<file path="src/rtl/uart_pkg.sv">
// Shared UART constants: data width, default Rx buffer depth and the Rx entry layout.
package uart_pkg;

    localparam int UART_DATA_W      = 8;
    localparam int UART_RX_DEPTH    = 16;
    // A buffer entry is {ferr, data}; the framing flag sits just above the data bits.
    localparam int UART_RX_FERR_BIT = UART_DATA_W;
    localparam int UART_RX_ENTRY_W  = UART_DATA_W + 1;

endpackage

</file>
<file path="src/rtl/uart_rx_buffer_if.sv">
// Rx buffer bus: push side from the Rx FSM, pop/status side toward the core load/store path.
interface uart_rx_buffer_if
    import uart_pkg::*;
#(
    parameter int DATA_W = UART_DATA_W,
    parameter int DEPTH  = UART_RX_DEPTH
);
    localparam int CNT_W = $clog2(DEPTH) + 1;

    logic [DATA_W-1:0] rx_data_i;
    logic              rx_stop_i;
    logic              rx_valid_i;
    logic              rd_en_i;
    logic [DATA_W-1:0] rd_data_o;
    logic              rd_ferr_o;
    logic              rd_valid_o;
    logic              full_o;
    logic [CNT_W-1:0]  count_o;
    logic              overrun_o;
    logic              clr_overrun_i;
    logic              irq_o;

    modport slave (
        input  rx_data_i, rx_stop_i, rx_valid_i, rd_en_i, clr_overrun_i,
        output rd_data_o, rd_ferr_o, rd_valid_o, full_o, count_o, overrun_o, irq_o
    );

    modport master (
        output rx_data_i, rx_stop_i, rx_valid_i, rd_en_i, clr_overrun_i,
        input  rd_data_o, rd_ferr_o, rd_valid_o, full_o, count_o, overrun_o, irq_o
    );

endinterface

</file>
<file path="src/rtl/uart_rx_fifo_mem.sv">
// DEPTH x W register array, one synchronous write port and one asynchronous read port; not reset.
module uart_rx_fifo_mem #(
    parameter int DEPTH = 16,
    parameter int W     = 9
) (
    input  logic                     clk,
    input  logic                     we_i,
    input  logic [$clog2(DEPTH)-1:0] waddr_i,
    input  logic [W-1:0]             wdata_i,
    input  logic [$clog2(DEPTH)-1:0] raddr_i,
    output logic [W-1:0]             rdata_o
);

    logic [W-1:0] mem_q [DEPTH];

    always_ff @(posedge clk) begin
        if (we_i) begin
            mem_q[waddr_i] <= wdata_i;
        end
    end

    assign rdata_o = mem_q[raddr_i];

endmodule

</file>
<file path="src/rtl/uart_rx_buffer.sv">
// UART Rx byte buffer: FWFT FIFO of {ferr, data} entries with sticky overrun.
// Optional receive interrupt is built only when UART_RX_IRQ_EN is defined.
module uart_rx_buffer
    import uart_pkg::*;
#(
    parameter int DEPTH         = UART_RX_DEPTH,
    parameter int DATA_W        = UART_DATA_W,
    parameter int IRQ_THRESHOLD = 1
) (
    input  logic              clk,
    input  logic              rst,
    uart_rx_buffer_if.slave   bus
);

    localparam int AW    = $clog2(DEPTH);
    localparam int PTR_W = AW + 1;
    localparam int EW    = DATA_W + 1;
    localparam logic [PTR_W-1:0] DEPTH_C = PTR_W'(DEPTH);

    if (DEPTH < 2 || (1 << AW) != DEPTH) begin : g_bad_depth
        $error("uart_rx_buffer: DEPTH must be a power of 2 and >= 2");
    end
    if (IRQ_THRESHOLD < 1 || IRQ_THRESHOLD > DEPTH) begin : g_bad_thr
        $error("uart_rx_buffer: IRQ_THRESHOLD must be within 1..DEPTH");
    end

    logic [PTR_W-1:0] wr_ptr_q, wr_ptr_d;
    logic [PTR_W-1:0] rd_ptr_q, rd_ptr_d;
    logic [PTR_W-1:0] count;
    logic             overrun_q, overrun_d;
    logic             empty, full, push, pop, drop;
    logic [EW-1:0]    head;

    // Extra pointer MSB makes the plain difference cover 0..DEPTH.
    assign count = wr_ptr_q - rd_ptr_q;
    assign empty = (count == '0);
    assign full  = (count == DEPTH_C);

    // A pop in the same cycle frees the slot, so a push into a full FIFO is still taken.
    assign pop  = bus.rd_en_i & ~empty;
    assign push = bus.rx_valid_i & (~full | pop);
    assign drop = bus.rx_valid_i & full & ~pop;

    assign wr_ptr_d  = wr_ptr_q + PTR_W'(push);
    assign rd_ptr_d  = rd_ptr_q + PTR_W'(pop);
    assign overrun_d = drop | (overrun_q & ~bus.clr_overrun_i);

    always_ff @(posedge clk or negedge rst) begin
        if (!rst) begin
            wr_ptr_q  <= '0;
            rd_ptr_q  <= '0;
            overrun_q <= 1'b0;
        end else begin
            wr_ptr_q  <= wr_ptr_d;
            rd_ptr_q  <= rd_ptr_d;
            overrun_q <= overrun_d;
        end
    end

    uart_rx_fifo_mem #(
        .DEPTH (DEPTH),
        .W     (EW)
    ) u_mem (
        .clk     (clk),
        .we_i    (push),
        .waddr_i (wr_ptr_q[AW-1:0]),
        .wdata_i ({~bus.rx_stop_i, bus.rx_data_i}),
        .raddr_i (rd_ptr_q[AW-1:0]),
        .rdata_o (head)
    );

    assign bus.rd_data_o  = empty ? '0 : head[DATA_W-1:0];
    assign bus.rd_ferr_o  = ~empty & head[DATA_W];
    assign bus.rd_valid_o = ~empty;
    assign bus.full_o     = full;
    assign bus.count_o    = count;
    assign bus.overrun_o  = overrun_q;

`ifdef UART_RX_IRQ_EN
    localparam logic [PTR_W-1:0] THR_C = PTR_W'(IRQ_THRESHOLD);

    logic [PTR_W-1:0] count_d;
    logic             irq_q, irq_d;

    assign count_d = wr_ptr_d - rd_ptr_d;
    assign irq_d   = (count_d >= THR_C) | overrun_d;

    always_ff @(posedge clk or negedge rst) begin
        if (!rst) begin
            irq_q <= 1'b0;
        end else begin
            irq_q <= irq_d;
        end
    end

    assign bus.irq_o = irq_q;
`else
    assign bus.irq_o = 1'b0;
`endif

endmodule

</file>
<file path="src/flat_wrapper.sv">
// flat-port wrapper written by rule: the top's interface ports become plain ports
module uart_rx_buffer_flat import uart_pkg::*;
#(
    parameter int DEPTH         = UART_RX_DEPTH,
    parameter int DATA_W        = UART_DATA_W,
    parameter int IRQ_THRESHOLD = 1
)
  (clk, rst, bus_rx_data_i, bus_rx_stop_i, bus_rx_valid_i, bus_rd_en_i, bus_clr_overrun_i, bus_rd_data_o, bus_rd_ferr_o, bus_rd_valid_o, bus_full_o, bus_count_o, bus_overrun_o, bus_irq_o);
  uart_rx_buffer_if #(.DATA_W(DATA_W), .DEPTH(DEPTH)) bus_i ();
  input  logic clk;
  input  logic rst;
  input wire logic [$bits(bus_i.rx_data_i)-1:0] bus_rx_data_i;
  input wire logic [$bits(bus_i.rx_stop_i)-1:0] bus_rx_stop_i;
  input wire logic [$bits(bus_i.rx_valid_i)-1:0] bus_rx_valid_i;
  input wire logic [$bits(bus_i.rd_en_i)-1:0] bus_rd_en_i;
  input wire logic [$bits(bus_i.clr_overrun_i)-1:0] bus_clr_overrun_i;
  output wire logic [$bits(bus_i.rd_data_o)-1:0] bus_rd_data_o;
  output wire logic [$bits(bus_i.rd_ferr_o)-1:0] bus_rd_ferr_o;
  output wire logic [$bits(bus_i.rd_valid_o)-1:0] bus_rd_valid_o;
  output wire logic [$bits(bus_i.full_o)-1:0] bus_full_o;
  output wire logic [$bits(bus_i.count_o)-1:0] bus_count_o;
  output wire logic [$bits(bus_i.overrun_o)-1:0] bus_overrun_o;
  output wire logic [$bits(bus_i.irq_o)-1:0] bus_irq_o;
  assign bus_i.rx_data_i = bus_rx_data_i;
  assign bus_i.rx_stop_i = bus_rx_stop_i;
  assign bus_i.rx_valid_i = bus_rx_valid_i;
  assign bus_i.rd_en_i = bus_rd_en_i;
  assign bus_i.clr_overrun_i = bus_clr_overrun_i;
  assign bus_rd_data_o = bus_i.rd_data_o;
  assign bus_rd_ferr_o = bus_i.rd_ferr_o;
  assign bus_rd_valid_o = bus_i.rd_valid_o;
  assign bus_full_o = bus_i.full_o;
  assign bus_count_o = bus_i.count_o;
  assign bus_overrun_o = bus_i.overrun_o;
  assign bus_irq_o = bus_i.irq_o;
  uart_rx_buffer #(.DEPTH(DEPTH), .DATA_W(DATA_W), .IRQ_THRESHOLD(IRQ_THRESHOLD)) u_core (.clk(clk), .rst(rst), .bus(bus_i));
endmodule
</file>
<file path="config.mk">
export PLATFORM = ihp-sg13g2
export DESIGN_NAME = uart_rx_buffer_flat
export DESIGN_NICKNAME = d
export VERILOG_FILES = /design/src/rtl/uart_pkg.sv /design/src/rtl/uart_rx_buffer_if.sv /design/src/rtl/uart_rx_fifo_mem.sv /design/src/rtl/uart_rx_buffer.sv /design/src/flat_wrapper.sv
export SDC_FILE = /design/constraint.sdc
export NUM_CORES = 1
export LEC_CHECK = 0
export BUFFER_PORTS_ARGS = -buffer_cell sg13g2_buf_2
export CORE_ASPECT_RATIO = 1.25
export CORE_MARGIN = 20
export CORE_UTILIZATION = 65
export CTS_BUF_LIST = sg13g2_buf_4 sg13g2_buf_8 sg13g2_buf_16
export DETAILED_ROUTE_END_ITERATION = 7
export PLACE_DENSITY = 0.85
export SLEW_MARGIN = 20
export SYNTH_ARGS = -nofsm -noshare
export SYNTH_HDL_FRONTEND = slang
export SYNTH_SLANG_ARGS = --single-unit
</file>
<file path="constraint.sdc">
create_clock -name clk -period 3.57 [get_ports clk]
set_input_delay 0.357 -clock clk [delete_from_list [all_inputs] [get_ports clk]]
set_output_delay 0.357 -clock clk [all_outputs]
set_load 0.03 [all_outputs]
</file>
<file path="ihp-sg13g2_excerpts/config.mk">
# Excerpt of ihp-sg13g2/config.mk
# A value set with ?= is a default, which the design's own settings replace.
export DONT_USE_CELLS += \
sg13g2_lgcp_1 \
sg13g2_sighold \
sg13g2_slgcp_1 \
sg13g2_dfrbp_2
export IO_PLACER_V ?= Metal2
export IO_PLACER_H ?= Metal3
export CORE_MARGIN ?= 17.5
export PLACE_DENSITY ?= 0.65
export MIN_ROUTING_LAYER    ?= Metal2
export MAX_ROUTING_LAYER    ?= Metal5
</file>
<file path="ihp-sg13g2_excerpts/tech.lef">
# Excerpt of ihp-sg13g2/lef/sg13g2_tech.lef
LAYER Metal2
  TYPE ROUTING ;
  DIRECTION VERTICAL ;
  PITCH 0.48 ;
  WIDTH 0.20 ;
END Metal2
LAYER Metal3
  TYPE ROUTING ;
  DIRECTION HORIZONTAL ;
  PITCH 0.42 ;
  WIDTH 0.20 ;
END Metal3
LAYER Metal4
  TYPE ROUTING ;
  DIRECTION VERTICAL ;
  PITCH 0.48 ;
  WIDTH 0.20 ;
END Metal4
LAYER Metal5
  TYPE ROUTING ;
  DIRECTION HORIZONTAL ;
  PITCH 0.42 ;
  WIDTH 0.20 ;
END Metal5
# Excerpt of ihp-sg13g2/lef/sg13g2_stdcell.lef
SITE CoreSite
  CLASS CORE ;
  SIZE 0.48 BY 3.78 ;
END CoreSite
</file>
<file path="ihp-sg13g2_excerpts/setRC.tcl">
# Excerpt of ihp-sg13g2/setRC.tcl
# kohm/um and pF/um, for estimates until the routed wires are extracted.
set_layer_rc -layer Metal2 -resistance 2.53519E-03 -capacitance 1.69121E-04
set_layer_rc -layer Metal3 -resistance 1.54329E-03 -capacitance 1.82832E-04
set_layer_rc -layer Metal4 -resistance 6.31424E-04 -capacitance 1.66454E-04
set_layer_rc -layer Metal5 -resistance 6.84051E-04 -capacitance 8.57431E-05
set_wire_rc -signal -resistance 2.07259E-03 -capacitance 1.73072E-04
set_wire_rc -clock -resistance 2.48603E-03 -capacitance 1.44812E-04
</file>
<file path="ihp-sg13g2_excerpts/cells.lib">
/* Excerpt of the cell library that the flow read, with its values unchanged. Cells: for some kinds
   of gate, the type with the most total area after synthesis (run 1). It also covers part of the
   worst setup path after synthesis (run 1). Some of that path's arcs have their delay table, in
   full. Of an arc's conditions, only those that set its delay on the path are kept. Everything else
   is left out. */
/* ihp-sg13g2/lib/sg13g2_stdcell_typ_1p20V_25C.lib */
library (sg13g2_stdcell_typ_1p20V_25C) {
  delay_model : table_lookup;
  capacitive_load_unit (1,pf);
  leakage_power_unit : "1pW";
  time_unit : "1ns";
  voltage_unit : "1V";
  nom_temperature : 25;
  nom_voltage : 1.2;
  operating_conditions (sg13g2_stdcell_typ_1p20V_25C) {
    process : 1;
    temperature : 25;
    voltage : 1.2;
  }
  lu_table_template (TIMING_DELAY_7x7ds1) {
    variable_1 : input_net_transition;
    variable_2 : total_output_net_capacitance;
  }
  cell (sg13g2_a21oi_1) {
    area : 9.072;
    pin (Y) {
      direction : "output";
      function : "!((A1*A2)+B1)";
      max_capacitance : 0.3;
      timing () {
        related_pin : "A2";
        timing_sense : negative_unate;
        timing_type : combinational;
        cell_fall (TIMING_DELAY_7x7ds1) {
          index_1 ("0.0186, 0.0966, 0.174, 0.3294, 0.6408, 1.263, 2.5074");
          index_2 ("0.001, 0.0234, 0.039, 0.0648, 0.108, 0.18, 0.3");
          values ( \
            "0.0437264, 0.138243, 0.202253, 0.307777, 0.484323, 0.777835, 1.26719", \
            "0.0725252, 0.175583, 0.240124, 0.345771, 0.522307, 0.816419, 1.30523", \
            "0.0914559, 0.207923, 0.275062, 0.381905, 0.558629, 0.85247, 1.34211", \
            "0.117786, 0.261257, 0.336195, 0.449849, 0.629933, 0.924408, 1.41415", \
            "0.153592, 0.344823, 0.436272, 0.566693, 0.762833, 1.06775, 1.55973", \
            "0.200996, 0.46861, 0.587389, 0.752247, 0.983912, 1.32493, 1.84301", \
            "0.265774, 0.637842, 0.805929, 1.027, 1.32473, 1.73945, 2.33171" \
          );
        }
      }
    }
    pin (A1) {
      direction : "input";
      capacitance : 0.00301392;
    }
    pin (A2) {
      direction : "input";
      capacitance : 0.00304949;
    }
    pin (B1) {
      direction : "input";
      capacitance : 0.00287829;
    }
  }
  cell (sg13g2_buf_1) {
    area : 7.2576;
    cell_leakage_power : 110.317;
    pin (X) {
      direction : "output";
      function : "A";
      max_capacitance : 0.3;
      timing () {
        related_pin : "A";
        timing_sense : positive_unate;
        timing_type : combinational;
        cell_rise (TIMING_DELAY_7x7ds1) {
          index_1 ("0.0186, 0.0966, 0.174, 0.3294, 0.6408, 1.263, 2.5074");
          index_2 ("0.001, 0.0234, 0.039, 0.0648, 0.108, 0.18, 0.3");
          values ( \
            "0.0497009, 0.115315, 0.158891, 0.230819, 0.350969, 0.551218, 0.884669", \
            "0.0829743, 0.149228, 0.192875, 0.26469, 0.385024, 0.585176, 0.91895", \
            "0.103788, 0.170779, 0.214343, 0.286279, 0.406452, 0.606907, 0.940268", \
            "0.132908, 0.202704, 0.246186, 0.317797, 0.437829, 0.63809, 0.971759", \
            "0.172056, 0.249008, 0.292117, 0.363637, 0.483223, 0.683356, 1.01661", \
            "0.224761, 0.315172, 0.358203, 0.429152, 0.5489, 0.747993, 1.08054", \
            "0.295565, 0.406667, 0.45348, 0.525325, 0.64542, 0.845755, 1.1786" \
          );
        }
      }
    }
    pin (A) {
      direction : "input";
      capacitance : 0.00226339;
    }
  }
  cell (sg13g2_dfrbpq_1) {
    area : 48.9888;
    cell_leakage_power : 510.516;
    pin (Q) {
      direction : "output";
      function : "IQ";
      max_capacitance : 0.3;
    }
    pin (CLK) {
      direction : "input";
      capacitance : 0.00276968;
    }
    pin (D) {
      direction : "input";
      capacitance : 0.00141962;
    }
    pin (RESET_B) {
      direction : "input";
      capacitance : 0.00508666;
    }
    ff (IQ,IQN) {
      clear : "RESET_B'";
      clocked_on : "CLK";
      next_state : "D";
    }
  }
  cell (sg13g2_mux2_1) {
    area : 18.144;
    cell_leakage_power : 246.339;
    pin (X) {
      direction : "output";
      function : "(!S*A0)+(S*A1)";
      max_capacitance : 0.3;
    }
    pin (A0) {
      direction : "input";
      capacitance : 0.00278055;
    }
    pin (A1) {
      direction : "input";
      capacitance : 0.00288461;
    }
    pin (S) {
      direction : "input";
      capacitance : 0.00505031;
    }
  }
  cell (sg13g2_mux4_1) {
    area : 38.1024;
    pin (X) {
      direction : "output";
      function : "(A0*(!S0*!S1))+(A1*(S0*!S1))+(A2*(!S0*S1))+(A3*(S0*S1))";
      max_capacitance : 0.3;
      timing () {
        related_pin : "S0";
        timing_sense : negative_unate;
        timing_type : combinational;
        when : "(A2 * !A3 * S1)";
        cell_fall (TIMING_DELAY_7x7ds1) {
          index_1 ("0.0186, 0.0966, 0.174, 0.3294, 0.6408, 1.263, 2.5074");
          index_2 ("0.001, 0.0234, 0.039, 0.0648, 0.108, 0.18, 0.3");
          values ( \
            "0.194835, 0.275779, 0.316005, 0.376246, 0.473544, 0.633285, 0.898353", \
            "0.234428, 0.315231, 0.355565, 0.416041, 0.513167, 0.672991, 0.938279", \
            "0.259685, 0.3404, 0.380296, 0.440952, 0.538142, 0.697789, 0.963171", \
            "0.296848, 0.377372, 0.417106, 0.477745, 0.574825, 0.734406, 0.999884", \
            "0.352369, 0.433161, 0.472763, 0.533236, 0.630368, 0.789764, 1.05485", \
            "0.432988, 0.514317, 0.554269, 0.61458, 0.711835, 0.871289, 1.13639", \
            "0.545097, 0.628162, 0.66899, 0.729649, 0.827378, 0.987331, 1.25271" \
          );
        }
      }
    }
    pin (A0) {
      direction : "input";
      capacitance : 0.0027824;
    }
    pin (A1) {
      direction : "input";
      capacitance : 0.00275974;
    }
    pin (A2) {
      direction : "input";
      capacitance : 0.00278105;
    }
    pin (A3) {
      direction : "input";
      capacitance : 0.00284281;
    }
    pin (S0) {
      direction : "input";
      capacitance : 0.00824878;
    }
    pin (S1) {
      direction : "input";
      capacitance : 0.00501805;
    }
  }
  cell (sg13g2_xnor2_1) {
    area : 14.5152;
    cell_leakage_power : 194.767;
    pin (Y) {
      direction : "output";
      function : "!(A^B)";
      max_capacitance : 0.3;
    }
    pin (A) {
      direction : "input";
      capacitance : 0.00562179;
    }
    pin (B) {
      direction : "input";
      capacitance : 0.00508831;
    }
  }
}
</file>
; Yosys cells after proc, flatten, opt, wreduce, memory -nomap -nowiden
; Memory sizes are Yosys's and may differ from the RTL's.
; Index checks and enable logic that the tools add are counted.
[word_totals]
register_bits = 11
mem_bits_rw = 144
in_bits = 14
out_inout_bits = 18
memories = 1
[classes]
n_addsub = 3
eq_ne = 1
muxes = 3
bitwise_logic = 13
n_reduce_logical = 1
[memory_table]
columns = memory, depth, word_bits, rd, rd_ports_with_merged_regs, wr, line
row1 = u_core.u_mem.mem_q, 16, 9, 1, 0, 1, uart_rx_fifo_mem.sv:14  ; logic [W-1:0] mem_q [DEPTH];
[ops]
columns = op, n
row1 = adder 5 x 1 -> 5 bit, 2
row2 = two-way mux 8 bit, 1
row3 = bitwise AND 1 bit, 6
row4 = == test 5 bit (second input constant), 1
row5 = logical NOT 5 bit, 1
row6 = inverter 1 bit, 5
row7 = subtractor 5 bit, 1
row8 = two-way mux 1 bit, 2
row9 = OR 1 bit, 2

; Depth between registers and ports, before layout
; Gate-level depths: netlist (run 1).
[depth]
word_depth = 8
depth_mapped = 8
depth_no_buf = 5

; Cells and area by module
; Synthesis (run 1) repeated with hierarchy kept, for this count alone.
[unflattened]
hier_cells = 525
area_unflattened_um2 = 13649.1
[by_module_without_submodules]
columns = mod, n_inst, cells_per_inst, area_each_um2, seq_area_each_um2
row1 = uart_rx_fifo_mem, 1, 427, 12212.0, 7054.4
row2 = uart_rx_buffer, 1, 98, 1437.0, 538.9

; Worst setup path after synthesis (run 1)
; Ideal clock, no wire load.
[synth_path]
path_kind = reg-to-output
start = register u_core.rd_ptr_q[2]
end = output port bus_rd_data_o[0]
t_arrival_ns = 1.171
slack_ns = 2.042
path_stages_with_launch = 6
cell_sequence = dfrbpq_1 buf_8 buf_1 mux4_1 a22oi_1 a21oi_1
[synth_via]
elab_chain_len = 3
[synth_lines]
columns = element, line
row1 = from (decl), uart_rx_buffer.sv:28  ; logic [PTR_W-1:0] rd_ptr_q, rd_ptr_d;
row2 = from (signal assigned), uart_rx_buffer.sv:55  ; rd_ptr_q <= rd_ptr_d;
row3 = subtractor 5 bit, uart_rx_buffer.sv:35  ; assign count = wr_ptr_q - rd_ptr_q;
row4 = logical NOT 5 bit, uart_rx_buffer.sv:36  ; assign empty = (count == '0);
row5 = two-way mux 8 bit *, uart_rx_buffer.sv:72  ; assign bus.rd_data_o = empty ? '0 : head[DATA_W-1:0];
row6 = to (decl), flat_wrapper.sv:17  ; output wire logic [$bits(bus_i.rd_data_o)-1:0] bus_rd_data_o;
; Mark *: on every way between the ends. The rest lies on a longest branch, timed or not.

; Final worst setup path (run 1)
; Same ends and word-level chain as after synthesis.

; Cells and area after synthesis (run 1), for the excerpt's cell types
[synth_cells_by_type]
columns = cell, n, area_um2
row1 = dfrbpq_1, 155, 7593.3
row2 = mux2_1, 144, 2612.7
row3 = mux4_1, 36, 1371.7
row4 = buf_1, 34, 246.8
row5 = xnor2_1, 16, 232.2
row6 = a21oi_1, 11, 99.8
row7 = other types (25), 118, 1171.3
row8 = total, 514, 13327.8

; Worst setup path after synthesis (run 1), arc by arc
; Ideal clock, no wire load.
[synth_launch]
path_kind = reg-to-output
launch_clock_arrival_ns = 0.0000
[synth_path_arcs]
columns = cell, pins, edge_in_out, in_slew_ns, fanout, output_load_pF, cell_delay_ns, t_out_ns
row1 = dfrbpq_1, CLK->Q, rise->rise, 0.0000, 1, 0.0087, 0.1698, 0.1698
row2 = buf_8, A->X, rise->rise, 0.0467, 7, 0.0276, 0.0800, 0.2497
row3 = buf_1, A->X, rise->rise, 0.0284, 10, 0.0983, 0.3283, 0.5780
row4 = mux4_1, S0->X, rise->fall, 0.4060, 1, 0.0030, 0.3179, 0.8959
row5 = a22oi_1, A2->Y, fall->rise, 0.0467, 1, 0.0031, 0.0846, 0.9805
row6 = a21oi_1, A2->Y, rise->fall, 0.0709, 1, 0.0300, 0.1905, 1.1710
[synth_path_end]
t_arrival_ns = 1.1710
required_ns = 3.2130
slack_ns = 2.0420

==> results of run 1 <==
[per-layer routing]
| layer | part of all wire [%] | vias to the layer above |
|---|---|---|
| Metal5 | 0.093 | - |
| Metal4 | 2.4 | 2 |
| Metal3 | 40 | 99 |
| Metal2 | 57 | 2208 |
| Metal1 | - | 2346 |
[worst min-delay path by stage]
stage / startpoint / endpoint / slack (ns) / cells after the start
finish: rst / u_core.bus.overrun_o / 0.19 / 1
global route: rst / u_core.wr_ptr_q[2] / 0.17 / 1
CTS: rst / u_core.bus.overrun_o / 0.18 / 1
detailed placement: u_core.rd_ptr_q[4] / u_core.rd_ptr_q[4] / 0.31 / 1
global placement: u_core.rd_ptr_q[4] / u_core.rd_ptr_q[4] / 0.30 / 1
floorplan: u_core.rd_ptr_q[4] / u_core.rd_ptr_q[4] / 0.29 / 1
[power by group]
group	switching, mW	internal (mW)	total [mW]
combinational	1.05	1.24	2.29
clock	0.588	1.33	1.92
sequential	0.343	3.51	3.85
[final cells by class]
type                    instances  share of cell area, %
clock buffers                  49                   9.36
clock inverters                 5                  0.169
inverters                       9                  0.305
multi-input cells             294                   32.2
flip-flops and latches        155                   47.2
tie cells                     145                   6.55
repair buffers                 86                   4.22
[sequential cells by signal (all words and copies together) (netlist names)]
| register | count |
|---|---|
| u_core.bus.overrun_o | 1 |
| u_core.rd_ptr_q | 5 |
| u_core.u_mem.mem_q | 144 |
| u_core.wr_ptr_q | 5 |
[cells in the mapped netlist, drive strengths merged]
| cell | count | share of area [%] |
|---|---|---|
| a21o | 1 | 0.095 |
| a21oi | 11 | 0.75 |
| a221oi | 1 | 0.11 |
| a22oi | 21 | 1.7 |
| and2 | 1 | 0.068 |
| and3 | 2 | 0.19 |
| and4 | 1 | 0.11 |
| buf | 54 | 3.8 |
| dfrbpq | 155 | 57 |
| inv | 9 | 0.37 |
| mux2 | 144 | 20 |
| mux4 | 36 | 10 |
| nand2 | 10 | 0.54 |
| nand2b | 2 | 0.14 |
| nand3 | 12 | 0.82 |
| nand3b | 1 | 0.095 |
| nand4 | 1 | 0.082 |
| nor2 | 11 | 0.60 |
| nor2b | 4 | 0.27 |
| nor3 | 4 | 0.33 |
| nor4 | 4 | 0.33 |
| o21ai | 6 | 0.41 |
| or2 | 1 | 0.068 |
| tiehi | 1 | 0.054 |
| tielo | 1 | 0.054 |
| xnor2 | 16 | 1.7 |
| xor2 | 4 | 0.44 |
[worst max-delay path: cells and delay by family (launching register included)]
| kind | cells | cell delay (ns) |
|---|---|---|
| buffers and inverters | 4 | 1.03 |
| multiplexers | 1 | 0.33 |
| flip-flops | 1 | 0.26 |
| AO/OA/AOI/OAI | 2 | 0.18 |
[logic make-up (layout without fill, tap and decap cells)]
kind of cell	Yosys count	in the layout	share of synthesized area [%]
AO/OA/AOI/OAI	40	40	3.07
buffers and inverters	63	149	4.14
other	2	145	0.109
flip-flops	155	155	57.0
XOR/XNOR	20	20	2.18
multiplexers	180	180	29.9
AND/OR/NAND/NOR	54	54	3.63
==> summary.txt, run 1 <==
STA
  – Final setup viols: 0
  – Tcrit/Tclk final: 70.8%
  – Final worst slack: 1.04 ns
  – RSZ-0062 raised after global routing: no
  – Fmax: 396 MHz
  – Pins over their fanout limit: 1
  – Clk_skew: 0.00629 ns
  – Post-route minimum period: 2.53 ns
  – Fin Setup TNS: 0 ns
  – Count of pins over their slew limit: 0
  – Relative slew slack: 74.0%
  – Worst hold slack: 0.188 ns
  – Endpoints failing hold: 0
  – Slew @ Worst Pin: 0.652 ns

Worst setup path
  – CP Data Arrival Time: 2.17 ns
  – Worst-path cell chain: buf_1 -> buf_1 -> buf_1 -> mux4_1 -> a22oi_1 -> a21oi_1 -> buf_2
  – Critical path destination: bus_rd_data_o[0]
  – Crit path largest cell delay: 0.34 ns
  – Worst r2r path cells: 7
  – Crit path max-delay cell type: buf_1
  – CP Class: register to primary output
  – Reg2reg setup slack: 1.75 ns
  – Crit path from: u_core.rd_ptr_q[2]
  – CP Max Fanout: 8
  – Worst R2R Start: u_core.wr_ptr_q[2]
  – CP required: 3.21 ns
  – Crit end category: primary output
  – CP dominant cell by count: buf_1
  – Startpoint Class: register
  – Critical R2R Capture: u_core.u_mem.mem_q[3][0]

Cells and area
  – Layout cell share with drive strength beyond 1: 10.8%
  – Fin cells: 743
  – Area Overhead vs Synth: 20.6%
  – FF+latch area: 7590 sq um
  – Final Util: 81.2%
  – Multi-input logic area: 5170 sq um
  – Layout Nets: 754
  – ANT cells: 0
  – Filler instances: 646
  – Commonest non-fill, non-tap cell in the layout: dfrbpq_1
  – Most frequent cells in the layout: dfrbpq_1 (155), mux2_1 (144), tiehi (144)
  – Post-layout instance area: 16,100 sq um

GRT
  – Largest net degree at the start of global routing: 17
  – Overflow after GRT: 0
  – First-pass GRT wire length: 35.4 mm
  – Vias in the first global route: 4,979
  – Metal4 Use GR: 0%
  – Grt Metal3 use: 13.3%
  – Grt Metal2 use: 25.6%
  – Initial antenna violation count: 0
  – Gr usage total: 9.32%
  – Most Crowded Layer GR: Metal2

Floorplanning
  – Die footprint: 33,600 sq um
  – Die Span Y: 200 um
  – Die width: 168 um
  – IO Count: 32
  – Rows: 41
  – N_taps: 0
  – Starting Density: 67.4%
  – Core Area: 19,800 sq um

Place
  – Post-Place Cells: 689
  – Area post-placement: 14,500 sq um
  – Final Wtd Congestion: 0.474
  – Post-DP HPWL: 16.2 mm
  – Count of input and output buffers: 30
  – Pre-CTS WS: 1.43 ns

Synth
  – Distinct cells, synth: 31
  – Syn_area_per_cell: 25.9 sq um
  – Flops & latches, synth: 155
  – Post-synthesis sequential area ratio: 57.0%
  – Yosys warns: 1
  – Cell count after synthesis: 514
  – Cell Area, Synth: 13,300 sq um

Clocking
  – Clock-pin slew on the worst setup and hold paths: 0.03 ns
  – Cts hold-fix bufs: 0
  – Post-CTS Resized: 0
  – CTS tree: done
  – Clock Sinks: 155
  – H-tree levels: 5
  – Num CTS Buffers: 49
  – Clock Path Buffers: 3
  – Post-CTS setup buffers: 0
  – Later-pin clock latency in the skew report: 0.36 ns
  – Clk root buf: buf_8

Drt
  – Total number of vias: 4,655
  – Wire length on Metal3: 9.09 mm
  – WL final: 22.6 mm
  – Drt pass-1 iters: 4
  – DRC violations left: 0
  – Final ANT Viol Nets: 0
  – DRT iter0 DRCs: 273
  – Metal4 routed WL: 537 um
  – WL Metal2: 12.9 mm
  – Wire length per cell: 30.4 um
  – Via density: 6.27

Pwr
  – Maximum vdd drop: 3.74 mV
  – Design Power: 8.06 mW
  – P_leak: 371 nW
  – Pwr per Cell Area: 502 nW/um^2

Run status
  – Status: finished, violations left
  – Failing checks: max-fanout violations

Flow run
  – MaxCap Viol Count: 0

Min path
  – Worst Hold Class: input pin to async pin
Note: power is estimated with default switching activity, not from simulation.
==> run 2: changes to the inputs <==
--- a/config.mk
+++ b/config.mk
@@ -8,10 +8,10 @@
 export BUFFER_PORTS_ARGS = -buffer_cell sg13g2_buf_2
 export CORE_ASPECT_RATIO = 1.25
 export CORE_MARGIN = 20
-export CORE_UTILIZATION = 65
+export CORE_UTILIZATION = 55
 export CTS_BUF_LIST = sg13g2_buf_4 sg13g2_buf_8 sg13g2_buf_16
 export DETAILED_ROUTE_END_ITERATION = 7
-export PLACE_DENSITY = 0.85
+export PLACE_DENSITY = 0.76
 export SLEW_MARGIN = 20
 export SYNTH_ARGS = -nofsm -noshare
 export SYNTH_HDL_FRONTEND = slang
==> constraint.sdc (replaced) <==
create_clock -name clk -period 2.3 [get_ports clk]
set_input_delay 0.23 -clock clk [delete_from_list [all_inputs] [get_ports clk]]
set_output_delay 0.23 -clock clk [all_outputs]
set_load 0.03 [all_outputs]
==> summary.txt, run 2 (synthesis results as in run 1) <==
STA
  – Slew @ Worst Pin: 0.700 ns (+0.0475 ns)
  – Fmax: 479 MHz
  – Count of pins over their slew limit: 0 (unchanged)
  – Tcrit/Tclk final: 90.8%
  – Relative slew slack: 72.1% (-1.9 points)
  – Final setup viols: 0 (unchanged)
  – Post-route minimum period: 2.09 ns
  – Endpoints failing hold: 0 (unchanged)
  – RSZ-0062 raised after global routing: no
  – Pins over their fanout limit: 1 (unchanged)
  – Final worst slack: 0.211 ns (-0.833 ns)
  – Fin Setup TNS: 0 ns (unchanged)
  – Clk_skew: 0.00784 ns (+0.00155 ns)

Pwr
  – Switching pwr: 3.08 mW (+55%)
  – Pwr per Cell Area: 778 nW/um^2 (+55%)
  – Design Power: 12.5 mW (+55%)
  – Maximum vdd drop: 11.4 mV (+200%)
  – Clock share of power: 23.7% (about the same)
  – Combinational power share: 28.7% (+0.2 points)
  – Switching part of the total: 24.6% (-0.054 points)
  – Power Internal: 9.44 mW (+55%)
  – P_leak: 593 nW (+60%)
  – Flop pwr share: 47.6% (about the same)

Clocking
  – Later-pin clock latency in the skew report: 0.37 ns (about the same)
  – Clk root buf: buf_8
  – Post-CTS setup buffers: 0 (unchanged)
  – H-tree levels: 5 (unchanged)
  – CTS tree: done
  – Num CTS Buffers: 49 (unchanged)
  – Clock Path Buffers: 3 (unchanged)
  – Clock-pin slew on the worst setup and hold paths: 0.03 ns (about the same)
  – Clock Sinks: 155 (unchanged)

Floorplanning
  – Die footprint: 38,400 sq um (+14%)
  – Die Span Y: 214 um (+7.0%)
  – Core Area: 23,600 sq um (+19%)
  – Starting Density: 56.5% (-11 points)
  – IO Count: 32 (unchanged)
  – Rows: 45 (+9.8%)
  – N_taps: 0 (unchanged)
  – Die width: 179 um (+6.6%)

Cells and area
  – Most flops, register: u_core.u_mem.mem_q
  – Max reg flops: 144 (unchanged)
  – Layout cell share with drive strength beyond 1: 11.5% (+0.78 points)
  – Top Registers: u_core.u_mem.mem_q (144), u_core.rd_ptr_q (5), u_core.wr_ptr_q (5)
  – Final Util: 68.2% (-13 points)
  – Layout Nets: 756 (+0.27%)
  – ANT cells: 0 (unchanged)
  – Post-layout instance area: 16,100 sq um (+0.17%)
  – Commonest non-fill, non-tap cell in the layout: dfrbpq_1
  – Most frequent cells in the layout: dfrbpq_1 (155), mux2_1 (144), tiehi (144)
  – Area Overhead vs Synth: 20.8%

Place
  – Area post-placement: 14,600 sq um (+0.13%)
  – Post-DP HPWL: 17.2 mm (+6.0%)
  – Final Wtd Congestion: 0.479 (+1.0%)
  – Pre-CTS WS: 0.298 ns (-1.13 ns)
  – Count of input and output buffers: 30 (unchanged)

GRT
  – Vias in the first global route: 5,035 (+1.1%)
  – Largest net degree at the start of global routing: 17 (unchanged)
  – Initial antenna violation count: 0 (unchanged)
  – Overflow after GRT: 0 (unchanged)
  – Gr usage total: 8.38% (-0.94 points)
  – First-pass GRT wire length: 36.1 mm (+2.0%)

Drt
  – Drt pass-1 iters: 4 (unchanged)
  – Via density: 6.20 (-1.1%)
  – Total number of vias: 4,618 (-0.79%)
  – Final ANT Viol Nets: 0 (unchanged)
  – DRT iter0 DRCs: 225 (-18%)
  – DRC violations left: 0 (unchanged)
  – Wire length per cell: 31.0 um (+1.8%)
  – WL final: 23.1 mm (+2.1%)

Flow run
  – MaxCap Viol Count: 0 (unchanged)

Worst setup path
  – Worst-path cell chain: buf_1 -> buf_1 -> mux4_1 -> a22oi_1 -> a21oi_1 -> buf_2
  – Worst Path Buf+Inv: 3 (-1)
  – Crit end category: primary output
  – Startpoint Class: register
  – Kind of cell adding the most delay to the critical path: buffers and inverters
  – CP dominant cell by count: buf_1
  – Crit path max-delay cell type: buf_1
  – CP required: 2.07 ns (-1.14 ns)
  – CP Max Fanout: 8 (unchanged)
  – Crit path largest cell delay: 0.38 ns (+0.04 ns)
  – CP Data Arrival Time: 1.86 ns (-0.31 ns)
  – CP Class: register to primary output

Run status
  – Failing checks: max-fanout violations
  – Status: finished, violations left

Min path
  – Worst Hold Class: input pin to async pin
## run 2: cell types whose count changed in the layout (fill, tap and decap cells not counted), sizes merged
cell  change
buf       +2
## run 2: metrics by stage
step                      instances  hold WS [ns]
after floorplan                 657         0.286
after global placement          691         0.298
after detailed placement        691         0.311
after CTS                       745        0.0420
after global routing            745        0.0326
final                           745        0.0579
## run 2: per-layer routing
layer | GRT usage, % | vias to the layer above | routed length (um) | part of all wire, %
Metal3 | 12.0 | 126 | 9190 | 40
Metal1 | - | 2346 | - | -
Metal5 | 0 | - | 0 | 0
Metal2 | 22.3 | 2146 | 12800 | 56
Metal4 | 0.352 | 0 | 1070 | 4.6
## run 2: final timing paths
path | depth (start not counted) | slack (ns) | endpoint | startpoint
hold / removal | 1 | 0.06 | u_core.bus.overrun_o | rst
hold reg to reg | 1 | 0.31 | u_core.u_mem.mem_q[11][2] | u_core.u_mem.mem_q[11][2]
setup / recovery | 6 | 0.21 | bus_rd_data_o[3] | u_core.rd_ptr_q[2]
setup reg to reg | 7 | 0.38 | u_core.u_mem.mem_q[14][6] | u_core.wr_ptr_q[1]
max in group asynchronous | 2 | 1.93 | u_core.wr_ptr_q[0] | rst
min in group clk | 2 | 0.07 | u_core.u_mem.mem_q[0][2] | bus_rx_data_i[2]
## run 2: power groups by stage
stage	Combinational, mW	Sequential, mW	Clock, mW
floorplan	2.87	5.74	0
detailed placement	3.59	5.99	0
global placement	3.52	5.93	0
global route	3.86	6.07	3.11
CTS	3.62	5.97	2.99
finish	3.59	5.96	2.97
## run 2: repair_timing
action	4_1_cts	5_1_grt
resized for setup	1	3
gates cloned	0	0
hold buffers	0	0
endpoints found under the setup margin	2	8
## run 2: worst register-to-register path, stage by stage, from the launching register on
cell	delay [ns]
dfrbpq_1	0.26
xnor2_1	0.15
nand4_1	0.15
nor3_2	0.10
buf_1	0.13
nor3_1	0.50
buf_1	0.30
mux2_1	0.21
## run 2: cell type report
| type | instances | area [sq um] |
|---|---|---|
| Clock buffer | 49 | 1500 |
| Timing Repair Buffer | 88 | 702 |
| Sequential cell | 155 | 7590 |
| Multi-Input combinational cell | 294 | 5170 |
| Tie cell | 145 | 1050 |
| Inverter | 9 | 49.0 |
| Clock inverter | 5 | 27.2 |
| Fill cell | 1010 | 7500 |
==> run 3: changes to the inputs <==
--- a/config.mk
+++ b/config.mk
@@ -5,6 +5,7 @@
 export SDC_FILE = /design/constraint.sdc
 export NUM_CORES = 1
 export LEC_CHECK = 0
+export ABC_AREA = 1
 export BUFFER_PORTS_ARGS = -buffer_cell sg13g2_buf_2
 export CORE_ASPECT_RATIO = 1.25
 export CORE_MARGIN = 20
==> summary.txt, run 3 <==
Run status
  – Status: finished, violations left
  – Failing checks: max-fanout violations

Worst setup path
  – Worst r2r path cells: 15 (+8)
  – Crit path max-delay cell type: dfrbpq_2
  – CP Max Fanout: 8 (unchanged)
  – Worst R2R Start: u_core.wr_ptr_q[1]
  – Worst Path Buf+Inv: 5 (+2)
  – Crit path largest cell delay: 0.24 ns (-0.14 ns)
  – Kind of cell adding the most delay to the critical path: buffers and inverters
  – Critical R2R Capture: u_core.u_mem.mem_q[1][5]
  – Crit end category: primary output
  – Startpoint Class: register
  – CP Class: register to primary output
  – CP required: 2.07 ns (about the same)
  – Worst-path cell chain: buf_1 -> buf_1 -> buf_2 -> buf_1 -> nor2_1 -> o21ai_1 -> o21ai_1 -> a21oi_1 -> nor2_1 -> nor2_1 -> buf_2
  – CP Data Arrival Time: 1.92 ns (+0.06 ns)
  – Reg2reg setup slack: 0.27 ns (-0.11 ns)

GRT
  – Metal4 Use GR: 0.232% (-0.12 points)
  – Gr usage total: 10.1% (+1.8 points)
  – Initial antenna violation count: 0 (unchanged)
  – Vias in the first global route: 7,231 (+44%)
  – Grt Metal2 use: 27.3% (+5.1 points)
  – Overflow after GRT: 0 (unchanged)
  – Grt Metal3 use: 14.5% (+2.5 points)
  – First-pass GRT wire length: 49.0 mm (+36%)
  – Most Crowded Layer GR: Metal2
  – Largest net degree at the start of global routing: 17 (unchanged)

Synth
  – Cell Area, Synth: 15,000 sq um (+13%)
  – Leading area contributor after synthesis: dfrbpq_1
  – Yosys warns: 1 (unchanged)
  – Flops & latches, synth: 155 (unchanged)
  – Top_reg_cell synth: dfrbpq_1
  – Cell count after synthesis: 1,046 (+100%)
  – Synth cell count leaders: nand2_1 (379), dfrbpq_1 (155), nand3_1 (117)
  – Most frequent cell after synthesis: nand2_1
  – Syn_area_per_cell: 14.4 sq um (-45%)
  – Distinct cells, synth: 26 (-16%)
  – Post-synthesis sequential area ratio: 50.5% (-6.5 points)
  – Post-synth top area share: 50.5% (-6.5 points)
  – Synth top area cells: dfrbpq_1 (51%), nand2_1 (18%), nand3_1 (7.1%), o21ai_1 (4.3%), nand2b_1 (3.6%)

Min path
  – Hold endpoint: u_core.u_mem.mem_q[11][0]
  – Worst Hold Class: input pin to register
  – Worst Min Path Start: bus_rx_data_i[0]
  – Hold Path Stages: 3

STA
  – Final setup viols: 0 (unchanged)
  – Post-route minimum period: 2.15 ns (+0.0627 ns)
  – Pins over their fanout limit: 1 (unchanged)
  – Clk_skew: 0.00937 ns (+0.00153 ns)
  – Relative slew slack: 86.1% (+14 points)
  – Slew @ Worst Pin: 0.349 ns (-0.351 ns)
  – Fmax: 465 MHz (-2.9%)
  – Tcrit/Tclk final: 93.5% (+2.7 points)
  – Count of pins over their slew limit: 0 (unchanged)
  – Fin Setup TNS: 0 ns (unchanged)
  – Endpoints failing hold: 0 (unchanged)
  – RSZ-0062 raised after global routing: no
  – Final worst slack: 0.149 ns (-0.0627 ns)

Floorplanning
  – N_taps: 0 (unchanged)
  – Die footprint: 42,200 sq um (+10%)
  – Starting Density: 56.2% (-0.25 points)
  – IO Count: 32 (unchanged)
  – Die width: 188 um (+4.8%)
  – Die Span Y: 225 um (+5.1%)
  – Core Area: 26,700 sq um (+13%)
  – Rows: 48 (+6.7%)

Cells and area
  – Top Registers: u_core.u_mem.mem_q (144), u_core.rd_ptr_q (5), u_core.wr_ptr_q (5)
  – Commonest non-fill, non-tap cell in the layout: nand2_1
  – ANT cells: 0 (unchanged)
  – Filler instances: 1,375 (+36%)
  – Area Overhead vs Synth: 19.5%
  – Multi-input logic area: 6370 sq um (+23%)
  – Max reg flops: 144 (unchanged)
  – Layout cell share with drive strength beyond 1: 9.78% (-1.8 points)
  – FF+latch area: 7600 sq um (about the same)
  – Most frequent cells in the layout: nand2_1 (379), dfrbpq_1 (154), tiehi (144)
  – Layout Nets: 1,320 (+75%)
  – Most flops, register: u_core.u_mem.mem_q

Flow run
  – MaxCap Viol Count: 0 (unchanged)

Place
  – Final Wtd Congestion: 0.512 (+7.0%)
  – Count of input and output buffers: 30 (unchanged)
  – Pre-CTS WS: 0.292 ns (-0.00620 ns)
  – Post-DP HPWL: 24.7 mm (+44%)

Drt
  – DRC violations left: 0 (unchanged)
  – Via density: 5.74 (-7.4%)
  – DRT iter0 DRCs: 469 (+110%)
  – Total number of vias: 7,510 (+63%)
  – Wire length per cell: 24.3 um (-21%)
  – Drt pass-1 iters: 4 (unchanged)
  – WL final: 31.8 mm (+38%)
  – Final ANT Viol Nets: 0 (unchanged)

Clocking
  – Cts hold-fix bufs: 0 (unchanged)
  – Clock Sinks: 155 (unchanged)
  – Clk root buf: buf_8
  – Num CTS Buffers: 49 (unchanged)
  – Later-pin clock latency in the skew report: 0.38 ns (about the same)
  – Clock-pin slew on the worst setup and hold paths: 0.03 ns (about the same)
  – H-tree levels: 5 (unchanged)
  – Post-CTS setup buffers: 0 (unchanged)
  – CTS tree: done
  – Clock Path Buffers: 3 (unchanged)

Pwr
  – Pwr per Cell Area: 727 nW/um^2 (-6.5%)
  – Maximum vdd drop: 12.5 mV (+9.8%)
  – P_leak: 646 nW (+9.0%)
[run 3: power breakdown]
group          internal [mW]  switching [mW]
Clock                   2.07           0.924
Combinational           1.53            2.68
Sequential              5.37           0.491
[run 3: layer usage]
layer / share of wire (%) / wire length (um)
Metal5: 0.0031 / 1
Metal3: 41 / 13000
Metal4: 6.5 / 2070
Metal2: 53 / 16700
[run 3: per-stage QoR]
stage	util (%)	instances	power, mW	hold slack [ns]	cell area (sq um)
2_1_floorplan	-	1189	8.73	0.263	16100
3_3_place_gp	61.4	1255	9.89	0.274	16400
3_5_place_dp	61.4	1255	9.99	0.276	16400
4_1_cts	67.1	1309	13.0	0.0204	17900
5_1_grt	67.2	1309	13.7	0.0237	18000
6_report	67.2	1309	13.1	0.0487	18000
[run 3: final cells by class]
type	count	area share [%]
Tie cell	145	5.86
Timing Repair Buffer	143	6.27
Clock buffer	49	8.37
Multi-Input combinational cell	770	35.5
Sequential cell	155	42.3
Inverter	42	1.59
Clock inverter	5	0.151
[run 3: cell families (layout without fill, tap and decap cells)]
group | count (synthesis) | after routing | share of synthesized area (%)
and+or+nand+nor | 642 | 642 | 33.7
DFF | 155 | 155 | 50.5
buffers and inverters | 119 | 239 | 7.01
AOI/OAI and AO/OA | 110 | 110 | 6.77
xor gates and xnor gates | 11 | 11 | 1.06
muxes | 7 | 7 | 0.845
other | 2 | 145 | 0.0965
[run 3: timing repair]
| action | 4_1_cts | 5_1_grt |
|---|---|---|
| endpoints found under the setup margin | 7 | 9 |
| pin swaps | 0 | 1 |
| gates resized for setup | 1 | 12 |
[run 3: worst register-to-register path, stage delays in order (launching register included)]
cell and delay, ns:
dfrbpq_1 0.24, inv_2 0.08, nor2_2 0.07, a21oi_2 0.05, nand2_2 0.05, nand3_1 0.14, nand3_1 0.10, nand2_2 0.08
nand3_1 0.06, nand3_1 0.19, nor2_2 0.30, buf_1 0.19, nand2_2 0.10, buf_1 0.16, nand2_1 0.06, nand2_1 0.05
[run 3: worst max-delay path by stage]
stage	startpoint	endpoint	cells after the start
after floorplan	u_core.wr_ptr_q[1]	u_core.u_mem.mem_q[0][0]	14
after global routing	u_core.rd_ptr_q[2]	bus_rd_data_o[0]	12
final	u_core.rd_ptr_q[2]	bus_rd_data_o[6]	11
after detailed placement	u_core.rd_ptr_q[0]	u_core.u_mem.mem_q[1][5]	15
after global placement	u_core.rd_ptr_q[0]	u_core.u_mem.mem_q[1][5]	15
after CTS	u_core.rd_ptr_q[2]	bus_rd_ferr_o	11
